`config.mk`:
```
export PLATFORM = ihp-sg13g2
export DESIGN_NAME = vehicle_sensor_frontend
export DESIGN_NICKNAME = d
export VERILOG_FILES = /design/src/rtl/vehicle_sensor_frontend.sv
export SDC_FILE = /design/constraint.sdc
export NUM_CORES = 1
export LEC_CHECK = 0
export BUFFER_PORTS_ARGS = -buffer_cell sg13g2_buf_2
export CAP_MARGIN = 20
export CORE_MARGIN = 24
export CORE_UTILIZATION = 54
export CTS_CLUSTER_SIZE = 4
export DETAILED_ROUTE_END_ITERATION = 8
export GPL_TIMING_DRIVEN = 0
export MAX_ROUTING_LAYER = Metal4
export PLACE_DENSITY_LB_ADDON = 0.1
export SETUP_SLACK_MARGIN = 0.5
export SYNTH_ARGS = -nofsm -noshare
export SYNTH_HDL_FRONTEND = slang
export SYNTH_SLANG_ARGS = --single-unit
```
`constraint.sdc`:
```
create_clock -name clk -period 1 [get_ports clk]
set_input_delay 0.15 -clock clk [delete_from_list [all_inputs] [get_ports clk]]
set_output_delay 0.15 -clock clk [all_outputs]
set_load 0.02 [all_outputs]
```
`src/rtl/vehicle_sensor_frontend.sv`:
```
// rtl/vehicle_sensor_frontend.sv - debounced loop/treadle front-end with axle classification for the toll controller
// Three identical debouncers feed an EMPTY/OCCUPIED/WAIT_EXIT/FAULT sequencer; all controller outputs are registered.
module vehicle_sensor_frontend #(
  parameter int DEBOUNCE_CYCLES = 4,
  parameter int TIMEOUT_CYCLES  = 50000
) (
  input  logic       clk,
  input  logic       reset,
  input  logic       entry_loop_raw,
  input  logic       exit_loop_raw,
  input  logic       axle_raw,
  output logic       vehicle_detect,
  output logic [1:0] vehicle_class,
  output logic       vehicle_passgate,
  output logic       fault,
  output logic [2:0] axle_count
);

  localparam logic [7:0]  DB_LAST = 8'(DEBOUNCE_CYCLES - 1);
  localparam logic [15:0] TIMEOUT = 16'(TIMEOUT_CYCLES);

  typedef enum logic [1:0] {
    S_EMPTY     = 2'd0,
    S_OCCUPIED  = 2'd1,
    S_WAIT_EXIT = 2'd2,
    S_FAULT     = 2'd3
  } state_t;

  // bit 0 entry loop, bit 1 exit loop, bit 2 axle treadle
  logic [2:0]  w_raw;
  logic [2:0]  r_db;
  logic [2:0]  r_db_d;
  logic [7:0]  r_cnt [3];

  logic        w_entry_fall;
  logic        w_exit_rise;
  logic        w_axle_rise;
  logic        w_timeout;

  state_t      r_state;
  state_t      w_next;
  logic [15:0] r_timer;
  logic [2:0]  r_axle;

  logic        w_detect;
  logic [1:0]  w_class_next;
  logic        w_fault_next;
  logic        r_detect;
  logic [1:0]  r_class;
  logic        r_pass;
  logic        r_fault;

  assign w_raw = {axle_raw, exit_loop_raw, entry_loop_raw};

  always_ff @(posedge clk) begin
    if (!reset) begin
      r_db   <= 3'b000;
      r_db_d <= 3'b000;
      for (int i = 0; i < 3; i++) begin
        r_cnt[i] <= 8'd0;
      end
    end else begin
      r_db_d <= r_db;
      for (int i = 0; i < 3; i++) begin
        if (w_raw[i] == r_db[i]) begin
          r_cnt[i] <= 8'd0;
        end else if (r_cnt[i] == DB_LAST) begin
          r_db[i]  <= ~r_db[i];
          r_cnt[i] <= 8'd0;
        end else begin
          r_cnt[i] <= r_cnt[i] + 8'd1;
        end
      end
    end
  end

  assign w_entry_fall = r_db_d[0] & ~r_db[0];
  assign w_exit_rise  = r_db[1] & ~r_db_d[1];
  assign w_axle_rise  = r_db[2] & ~r_db_d[2];
  assign w_timeout    = (r_state == S_OCCUPIED) && (r_timer == TIMEOUT);

  always_ff @(posedge clk) begin
    if (!reset) begin
      r_state <= S_EMPTY;
    end else begin
      r_state <= w_next;
    end
  end

  always_comb begin
    w_next = r_state;
    case (r_state)
      S_EMPTY: begin
        if (r_db[0]) begin
          w_next = S_OCCUPIED;
        end
      end
      S_OCCUPIED: begin
        // timeout wins over a same-cycle entry release
        if (w_timeout) begin
          w_next = S_FAULT;
        end else if (w_entry_fall) begin
          w_next = (r_axle >= 3'd2) ? S_WAIT_EXIT : S_EMPTY;
        end
      end
      S_WAIT_EXIT: begin
        if (w_exit_rise) begin
          w_next = S_EMPTY;
        end
      end
      S_FAULT: begin
        if (!r_db[0]) begin
          w_next = S_EMPTY;
        end
      end
      default: w_next = S_EMPTY;
    endcase
  end

  always_comb begin
    w_detect     = 1'b0;
    w_class_next = r_class;
    if ((r_state == S_OCCUPIED) && (w_next == S_WAIT_EXIT)) begin
      w_detect = 1'b1;
      case (r_axle)
        3'd2:    w_class_next = 2'd0;
        3'd3:    w_class_next = 2'd2;
        default: w_class_next = 2'd1;
      endcase
    end
    w_fault_next = (w_next == S_FAULT);
  end

  always_ff @(posedge clk) begin
    if (!reset) begin
      r_timer <= 16'd0;
      r_axle  <= 3'd0;
    end else if ((r_state == S_EMPTY) && (w_next == S_OCCUPIED)) begin
      r_timer <= 16'd0;
      r_axle  <= 3'd0;
    end else if (r_state == S_OCCUPIED) begin
      r_timer <= r_timer + 16'd1;
      if (w_axle_rise && (r_axle != 3'd7)) begin
        r_axle <= r_axle + 3'd1;
      end
    end
  end

  always_ff @(posedge clk) begin
    if (!reset) begin
      r_detect <= 1'b0;
      r_class  <= 2'd0;
      r_pass   <= 1'b0;
      r_fault  <= 1'b0;
    end else begin
      r_detect <= w_detect;
      r_class  <= w_class_next;
      r_pass   <= w_exit_rise;
      r_fault  <= w_fault_next;
    end
  end

  assign vehicle_detect   = r_detect;
  assign vehicle_class    = r_class;
  assign vehicle_passgate = r_pass;
  assign fault            = r_fault;
  assign axle_count       = r_axle;

endmodule

```
==> run_results.csv, run 1 <==
group,metric,value,unit
run_status,status,"finished, violations left",
run_status,violations,"negative setup slack",
routing,metal3WireLength,3100,µm
synthesis,netlist_instances,262,
routing,viasPerCell,4.99,
pwr,power_frac_comb,3.9,%
clock_network,cts_tree,"built",
setup_path,reg2reg_from,"r_state[1]",
pwr,power_density,607,mW/mm²
pwr,finalPower,4.11,mW
die,initial_core_util,55.7,%
global_routing,grtUsageTotal,7.80,%
setup_path,setup.worst_path.end_class,"flip-flop",
cells_and_area,final_cells,425,
hold_path,hold_class,"in -> reg",
cells_and_area,area_growth,43.2,%
placed_design,dp_worst_setup_slack,-174,ps
setup_path,crit_fanout,4,
setup_path,cpPeakStageDelay,190,ps
global_routing,grt_max_degree,9,
timing,worst_slack,-109,ps
cells_and_area,drive_above_1_share,39.1,%
timing,hold_viol,0,
setup_path,required,1110,ps
pwr,seqPwrFrac,74.1,%
die,dieArea,0.0201,mm²
synthesis,yosys_warnings,1,
synthesis,synth.avg_cell_area,18.1,µm²
clock_network,clk_latency,230,ps
setup_path,reg2reg_to,"vehicle_class[1]",
placed_design,dp_hpwl,4900,µm
timing,period_share,111,%
global_routing,grt_pass1_vias,2163,
pwr,cellLeakagePower,156,nW
placed_design,portBuffers,12,
routing,drt_iter0_drc,153,
global_routing,grt_pass1_wl,12900,µm
timing,finClkSkew,10.3,ps
setup_path,critical_path.top_delay_family,"compound AO/OA/AOI/OAI gates",
global_routing,grt.overflow.total,0,
synthesis,synth_comb_area_leader,"simple AND/OR/NAND/NOR gates",
setup_path,rrSetupSlack,-110,ps
setup_path,cp-start-kind,"flip-flop",
routing,dr_total_vias,2119,
die,core,0.00849,mm²
die,io_pins,13,
routing,dr.pass1.iters,4,
synthesis,synth.distinct_cells,23,
synthesis,synth_mux_area_share,1.53,%
setup_path,path_cells,"nand2b_2 -> buf_2 -> nor3_2 -> o21ai_1 -> o21ai_1 -> a21oi_1",
pwr,netSwitchingPower,589,µW
setup_path,cp.depth,6,
routing,drcViolationCount,0,
die,die_height,142,µm
timing,drv_fanout,0,
cells_and_area,fin_nets,425,
setup_path,path_common_cell,"o21ai_1",
hold_path,holdPathEnd,"r_db_d[1]",
setup_path,crit_buf_inv,1,
timing,drv_slew,0,
clock_network,root_buffer,"buf_4",
synthesis,synth_compound_area_share,2.49,%
routing,wl_per_cell,19.8,µm
die,tapCellCount,0,
timing,clock.fmax,902,MHz
die,rows,24,
clock_network,cts_sinks,56,
hold_path,hold_depth,3,
clock_network,cts_max_path_buffers,2,
run,cap_violations,0,
synthesis,synth_simple_gate_area_share,23.3,%
setup_path,rr_worst_depth,6,
setup_path,crit_slowest_cell,"dfrbpq_2",
hold_path,worstHoldStart,"reset",
placed_design,place.gp.congestion,0.598,
timing,period_needed,1110,ps
clock_network,cts_buffers,9,
timing,rsz0062_at_grt,"true",
pwr,netSwitchingFraction,14.3,%
global_routing,antenna_found_initial,0,
clock_network,cts_htree_levels,3,
clock_network,path_clk_slew,50,ps
timing,slew-limit-headroom,91.3,%
routing,antenna_left,0,
die,fp.dieW,142,µm
routing,dr_wl_metal4,304,µm
setup_path,critPathKind,"reg -> reg",
synthesis,synth-seq-cells,56,
timing,setup_viol,14,
synthesis,synth-xor-area-share,12.3,%
routing,routed_wl,8430,µm
pwr,clkPwrFrac,22.0,%
setup_path,cp_data_arrival_time,1220,ps
synthesis,seq_area_frac_synth,58.0,%
cells_and_area,n_antenna_cell,0,
placed_design,dp.cells,332,
routing,wl_metal2,5020,µm
pwr,p_int,3.53,mW
synthesis,netlist_area,0.00473,mm²
pwr,irDropWorstVdd,6.47,mV
timing,tightest_slew,218,ps
-- tightest hold or removal path: cells and delay by family --
| kind | cells | cell delay [ps] |
|---|---|---|
| buf+inv | 2 | 150 |
| simple gates | 1 | 70 |
-- worst max path at each step --
stage | startpoint | end
after floorplan | r_timer[2] | r_timer[14]
after global placement | r_timer[2] | r_timer[15]
after detailed placement | r_db[0] | r_timer[14]
after CTS | r_timer[5] | r_timer[14]
after global routing | r_state[1] | vehicle_class[1]
final | r_state[1] | vehicle_class[1]
-- repair_timing --
action                                  CTS  global route
gates resized for setup                  77            35
hold buffers                              0             0
pin swaps                                43            25
setup buffers                            61            16
endpoints found under the setup margin   62            61
-- cell usage after synthesis (all sizes together) --
| master | number | area (µm²) |
|---|---|---|
| nor4 | 7 | 87.1 |
| o21ai | 4 | 36.3 |
| nand2b | 7 | 68.9 |
| nand2 | 23 | 167 |
| and4 | 1 | 14.5 |
| a21o | 1 | 12.7 |
| mux2 | 4 | 72.6 |
| nor2 | 49 | 356 |
| buf | 3 | 21.8 |
| tiehi | 1 | 7.26 |
| nor3 | 12 | 109 |
| dfrbpq | 56 | 2740 |
| a221oi | 1 | 14.5 |
| xnor2 | 20 | 290 |
| xor2 | 20 | 290 |
| nand3 | 8 | 72.6 |
| nor2b | 3 | 27.2 |
| nand4 | 11 | 120 |
| a21oi | 6 | 54.4 |
| and2 | 9 | 81.6 |
| inv | 16 | 87.1 |
-- placed cells by master (no fill, tap or decap), drive strengths merged --
master and count:
nor2 49, dfrbpq 56, and4 1, a21o 1, nand2b 7, buf 111
xnor2 20, inv 16, xor2 20, nand3 8, nor4 7, nand2 23
a21oi 6, mux2 4, tiehi 56, and2 9, nand4 11, nor2b 3
nor3 12, a221oi 1, o21ai 4
-- flip-flops by register name (all words and copies together) (netlist names) --
signal,cells
vehicle_passgate,1
vehicle_class,2
r_cnt,24
r_state,2
fault,1
vehicle_detect,1
r_db,3
r_db_d,3
axle_count,3
r_timer,16
-- layer usage --
metal   up-vias  share of wire, %  track usage (%)
Metal5        -                 0                -
Metal4        0               3.6                0
Metal3       49                37             7.61
Metal2      900                60             15.9
Metal1     1170                 -                -
-- cells by family (layout without fill, tap and decap cells) --
logic type / count (synthesis) / after routing
mux: 4 / 4
simple gates: 130 / 130
other cells: 1 / 56
xor+xnor: 40 / 40
compound gates: 12 / 12
flops: 56 / 56
buf+inv: 19 / 127
-- power groups by stage --
stage	logic [mW]	registers, mW	clock network (mW)
6_report	0.162	3.05	0.904
5_1_grt	0.176	3.04	0.995
3_3_place_gp	0.0788	3.10	0
2_1_floorplan	0.0612	3.09	0
3_5_place_dp	0.0834	3.10	0
4_1_cts	0.131	3.05	0.922
-- area by class of cell --
class / instances / area (µm²)
Fill cell: 323 / 1710
Clock buffer: 16 / 181
Multi-Input combinational cell: 186 / 2200
Inverter: 16 / 90.7
Tie cell: 56 / 406
Buffer: 3 / 56.2
Sequential cell: 56 / 2810
Timing Repair Buffer: 92 / 1030
-- per-stage QoR --
step                      hold WS, ps  setup TNS (ps)  utilization (%)  cell area, µm²
after floorplan                   227           -14.3                -            5310
after global placement            257            -892             63.8            5410
after detailed placement          260           -2150             64.0            5440
after CTS                         153            -407             76.7            6510
after global routing              165           -2040             79.8            6780
final                             175            -805             79.8            6780
Power figures use the tool's default switching activity.
==> run 2: changes to the inputs <==
--- a/config.mk
+++ b/config.mk
@@ -8,7 +8,7 @@
 export BUFFER_PORTS_ARGS = -buffer_cell sg13g2_buf_2
 export CAP_MARGIN = 20
 export CORE_MARGIN = 24
-export CORE_UTILIZATION = 54
+export CORE_UTILIZATION = 45
 export CTS_CLUSTER_SIZE = 4
 export DETAILED_ROUTE_END_ITERATION = 8
 export GPL_TIMING_DRIVEN = 0
==> run_results.csv, run 2 (same netlist as run 1, synthesis figures left out) <==
group,metric,value,unit
routing,drt_iter0_drc,169,
timing,period_needed,1110,ps
routing,dr_total_vias,2133,
setup_path,crit_buf_inv,1,
cells_and_area,final_cell_mix,"buf_1 (62), tiehi (56), dfrbpq_2 (37)",
setup_path,required,1120,ps
die,dieArea,0.0227,mm²
setup_path,crit_start,"r_timer[6]",
cells_and_area,n_antenna_cell,0,
clock_network,clk_latency,230,ps
placed_design,dp_worst_setup_slack,-198,ps
clock_network,path_clk_slew,50,ps
setup_path,critical_path.top_delay_family,"simple AND/OR/NAND/NOR gates",
timing,drv_slew,0,
setup_path,reg2reg_from,"r_timer[6]",
die,die_height,151,µm
timing,hold_viol,0,
die,core,0.0100,mm²
setup_path,setup.worst_path.end_class,"flip-flop",
setup_path,cp_data_arrival_time,1230,ps
global_routing,grt_pass1_wl,12200,µm
timing,clock.fmax,902,MHz
timing,drv_fanout,0,
pwr,irDropWorstVdd,5.31,mV
setup_path,critPathKind,"reg -> reg",
routing,routed_wl,7800,µm
timing,rsz0062_at_grt,"true",
setup_path,crit_slowest_cell,"dfrbpq_2",
cells_and_area,drive_above_1_share,37.5,%
placed_design,dp_hpwl,4490,µm
routing,wl_per_cell,18.2,µm
clock_network,cts_htree_levels,3,
clock_network,holdBufCountCts,0,
setup_path,cp-start-kind,"flip-flop",
run_status,status,"finished, violations left",
global_routing,grt_max_degree,9,
timing,slew-limit-headroom,92.3,%
cells_and_area,reg_top3,"r_cnt (24), r_timer (16)",
setup_path,cp.depth,6,
timing,period_share,111,%
setup_path,path_cells,"nand4_1 -> nor4_2 -> buf_1 -> nand4_1 -> xnor2_1 -> nor2_1",
global_routing,grtUsageTotal,6.60,%
setup_path,path_common_cell,"nand4_1",
setup_path,cpPeakStageDelay,220,ps
timing,finClkSkew,4.32,ps
die,rows,26,
die,initial_core_util,47.1,%
routing,viasPerCell,4.97,
die,fp.dieW,151,µm
timing,worst_slack,-108,ps
clock_network,cts_tree,"built",
clock_network,cts_max_path_buffers,2,
cells_and_area,ff_latch_area,0.00281,mm²
setup_path,rr_worst_depth,6,
cells_and_area,nFillCells,457,
setup_path,crit_fanout,6,
pwr,power_density,603,mW/mm²
clock_network,cts_sinks,56,
cells_and_area,layout.cells.most_common,"buf_1",
setup_path,reg2reg_to,"r_timer[15]",
routing,antenna_left,0,
placed_design,portBuffers,12,
pwr,cellLeakagePower,249,nW
clock_network,root_buffer,"buf_4",
cells_and_area,top_register,"r_cnt",
setup_path,crit_path_end,"r_timer[15]",
cells_and_area,largest_reg_flops,24,
run,cap_violations,0,
routing,drcViolationCount,0,
setup_path,rrSetupSlack,-110,ps
global_routing,grt_pass1_vias,2125,
clock_network,cts_buffers,9,
placed_design,dp.cells,332,
cells_and_area,fin_nets,429,
die,io_pins,13,
global_routing,grt.overflow.total,0,
cells_and_area,area_growth,44.0,%
routing,dr.pass1.iters,4,
cells_and_area,multi_input_area,0.00221,mm²
run_status,violations,"negative setup slack",
cells_and_area,final_cells,429,
placed_design,place.gp.congestion,0.561,
global_routing,antenna_found_initial,0,
die,tapCellCount,0,
hold_path,hold_class,"in -> reg",
timing,setup_viol,17,
timing,tightest_slew,193,ps
run 2: changes by cell type in the layout (fill, tap and decap cells not counted), sizes merged:
| cell | delta |
|---|---|
| buf | +4 |
run 2: stage by stage:
| step | util [%] | setup TNS [ps] | total power, mW | hold slack [ps] | area [µm²] |
|---|---|---|---|---|---|
| 2_1_floorplan | - | -14.3 | 3.16 | 227 | 5310 |
| 3_3_place_gp | 53.9 | -740 | 3.18 | 242 | 5410 |
| 3_5_place_dp | 54.1 | -2210 | 3.18 | 246 | 5440 |
| 4_1_cts | 64.1 | -753 | 4.12 | 136 | 6440 |
| 5_1_grt | 67.9 | -2190 | 4.25 | 159 | 6820 |
| 6_report | 67.9 | -761 | 4.11 | 174 | 6820 |
run 2: repair_timing:
item                       in CTS  in global routing
setup endpoints to repair      62                 62
pin swaps                      38                 49
gates resized for setup        69                 43
cloned                          0                  0
setup buffers                  52                 29
run 2: worst min-delay path by stage:
stage | startpoint | cells past startpoint | slack (ps) | to
global placement | r_db_d[1] | 1 | 240 | vehicle_passgate
global route | exit_loop_raw | 4 | 160 | r_cnt[1][1]
detailed placement | r_db_d[1] | 1 | 250 | vehicle_passgate
floorplan | r_db_d[1] | 1 | 230 | vehicle_passgate
finish | exit_loop_raw | 4 | 170 | r_cnt[1][1]
CTS | entry_loop_raw | 4 | 140 | r_cnt[0][1]
run 2: cell type report:
type                       count  share of cell area [%]
sequential                    56                    41.2
multi-input combinational    186                    32.4
timing repair buffer          96                    15.6
tie                           56                    5.96
clock buffer                  16                    2.66
inverter                      16                    1.38
buffer                         3                   0.825
run 2: report_power, final:
part           internal, mW  total, mW  switching [mW]
Clock                 0.411      0.897           0.486
Sequential             3.04       3.05         0.00830
Combinational        0.0790      0.165          0.0864
run 2: layer usage:
metal   track usage, %  up-vias  wire length [µm]
Metal1               -     1175                 -
Metal2            13.2      921              4630
Metal3            6.63       37              2970
Metal4               0        0               204
Metal5               -        -                 0
run 2: tightest hold or removal path, stage by stage:
cell,delay (ps)
buf_2,70
xor2_1,70
nand2_2,50
nor2_1,40
==> run 3: changes to the inputs <==
--- a/config.mk
+++ b/config.mk
@@ -15,6 +15,7 @@
 export MAX_ROUTING_LAYER = Metal4
 export PLACE_DENSITY_LB_ADDON = 0.1
 export SETUP_SLACK_MARGIN = 0.5
+export SKIP_CTS_REPAIR_TIMING = 1
 export SYNTH_ARGS = -nofsm -noshare
 export SYNTH_HDL_FRONTEND = slang
 export SYNTH_SLANG_ARGS = --single-unit
==> run_results.csv, run 3 (same netlist as run 1, synthesis figures left out) <==
group,metric,value,unit
placed_design,portBuffers,12,
die,fp.dieW,151,µm
cells_and_area,drive_above_1_share,30.9,%
routing,drcViolationCount,0,
routing,wl_per_cell,17.5,µm
global_routing,grt-busiest-layer,"Metal2",
setup_path,rrSetupSlack,-100,ps
clock_network,cts_buffers,9,
run_status,violations,"negative setup slack",
routing,viasPerCell,4.97,
timing,clock.fmax,909,MHz
setup_path,cp_data_arrival_time,1200,ps
timing,drv_fanout,0,
die,io_pins,13,
setup_path,critPathKind,"reg -> reg",
global_routing,grtUsageTotal,5.56,%
setup_path,reg2reg_to,"vehicle_class[0]",
setup_path,crit_fanout,3,
routing,routed_wl,7070,µm
timing,hold_viol,0,
cells_and_area,area_growth,34.7,%
setup_path,setup.worst_path.end_class,"flip-flop",
placed_design,dp_hpwl,4490,µm
routing,dr.pass1.iters,4,
clock_network,root_buffer,"buf_4",
run,cap_violations,0,
setup_path,cp.depth,6,
setup_path,crit_path_end,"vehicle_class[0]",
pwr,p_int,3.50,mW
clock_network,cts_max_path_buffers,2,
setup_path,rr_worst_depth,6,
timing,period_needed,1100,ps
setup_path,crit_start,"r_timer[8]",
pwr,netSwitchingPower,553,µW
global_routing,grt_pass1_vias,1839,
pwr,power_frac_comb,3.0,%
timing,setup_tns,-718,ps
timing,tightest_slew,203,ps
cells_and_area,reg_top3,"r_cnt (24), r_timer (16)",
cells_and_area,final_cell_mix,"tiehi (56), buf_1 (53), nor2_1 (31), dfrbpq_2 (31), dfrbpq_1 (25)",
clock_network,clk_latency,230,ps
global_routing,grt.overflow.total,0,
setup_path,cpPeakStageDelay,210,ps
global_routing,grt_pass1_wl,10200,µm
cells_and_area,top_register,"r_cnt",
cells_and_area,largest_reg_flops,24,
die,core,0.0100,mm²
die,rows,26,
timing,worst_slack,-100,ps
timing,drv_slew,0,
timing,period_share,110,%
clock_network,cts_htree_levels,3,
timing,rsz0062_at_grt,"true",
die,tapCellCount,0,
die,dieArea,0.0227,mm²
global_routing,grt_max_degree,9,
clock_network,cts_sinks,56,
cells_and_area,layout.cells.most_common,"tiehi",
placed_design,place.gp.congestion,0.561,
die,die_height,151,µm
die,initial_core_util,47.1,%
cells_and_area,fin_nets,404,
hold_path,hold_class,"in -> reg",
timing,setup_viol,14,
pwr,power_density,635,mW/mm²
setup_path,crit_slowest_cell,"dfrbpq_1",
global_routing,use_metal4,0,%
timing,finClkSkew,4.08,ps
routing,dr_total_vias,2008,
setup_path,crit_buf_inv,2,
pwr,clkPwrFrac,21.7,%
setup_path,reg2reg_from,"r_timer[8]",
setup_path,required,1100,ps
hold_path,hold_depth,4,
pwr,netSwitchingFraction,13.6,%
pwr,cellLeakagePower,263,nW
global_routing,antenna_found_initial,0,
pwr,seqPwrFrac,75.3,%
timing,slew-limit-headroom,91.9,%
routing,drt_iter0_drc,197,
clock_network,cts_tree,"built",
routing,antenna_left,0,
setup_path,path_cells,"inv_1 -> nor4_1 -> nand4_1 -> buf_2 -> and2_1 -> a221oi_1",
timing,fin_hold_ws,162,ps
clock_network,path_clk_slew,50,ps
global_routing,metal3_usage,6.17,%
run_status,status,"finished, violations left",
setup_path,cp-start-kind,"flip-flop",
pwr,irDropWorstVdd,7.39,mV
cells_and_area,n_antenna_cell,0,
global_routing,metal2_usage,10.3,%
setup_path,critical_path.top_delay_family,"simple AND/OR/NAND/NOR gates",
-- run 3: cell count changes in the layout (fill, tap and decap cells not counted), moves of 2 or more --
cell      before  now
nand2_2       17   15
nor4_1         0    2
buf_1         62   53
dfrbpq_2      37   31
buf_2         22   17
a21oi_1        3    5
nand2_1        6    8
inv_1         14   16
dfrbpq_1      19   25
nor4_2         7    5
nor2_1        24   31
nor2_2        25   18
buf_8         22   11
a21oi_2        3    1
-- run 3: metrics by stage --
| step | setup WS, ps | util [%] | cells | cell area, µm² | total power, mW |
|---|---|---|---|---|---|
| final | -100 | 63.5 | 404 | 6380 | 4.05 |
| after CTS | -206 | 55.9 | 348 | 5620 | 4.06 |
| after detailed placement | -198 | 54.1 | 332 | 5440 | 3.18 |
| after global routing | -174 | 63.5 | 404 | 6380 | 4.19 |
| after global placement | -137 | 53.9 | 329 | 5410 | 3.18 |
| after floorplan | -7.14 | - | 317 | 5310 | 3.16 |
-- run 3: area by class of cell --
type	instances	area [µm²]
fill	518	3670
sequential	56	2800
multi-input combinational	186	2150
timing repair buffer	71	706
tie	56	406
clock buffer	16	181
inverter	16	87.1
buffer	3	41.7
-- run 3: metal layers --
metal   vias up  wire (µm)
Metal5        -          0
Metal4        0        295
Metal3       44       2810
Metal2      841       3960
Metal1     1123          -
-- run 3: worst min-delay path: stages --
cell and delay [ps]:
buf_2 70, xor2_1 70, nand2_2 50, nor2_2 30
-- run 3: worst min-delay path by stage --
| stage | start | to | slack [ps] |
|---|---|---|---|
| after global placement | r_db_d[1] | vehicle_passgate | 240 |
| after global routing | reset | r_cnt[2][0] | 160 |
| after CTS | entry_loop_raw | r_cnt[0][0] | 150 |
| final | axle_raw | r_cnt[2][0] | 160 |
| after floorplan | r_db_d[1] | vehicle_passgate | 230 |
| after detailed placement | r_db_d[1] | vehicle_passgate | 250 |
-- run 3: power by group through the flow --
| stage | clock [mW] | sequential (mW) | combinational, mW |
|---|---|---|---|
| 2_1_floorplan | 0 | 3.09 | 0.0612 |
| 3_3_place_gp | 0 | 3.10 | 0.0796 |
| 3_5_place_dp | 0 | 3.10 | 0.0833 |
| 4_1_cts | 0.926 | 3.05 | 0.0835 |
| 5_1_grt | 1.02 | 3.04 | 0.135 |
| 6_report | 0.880 | 3.05 | 0.121 |
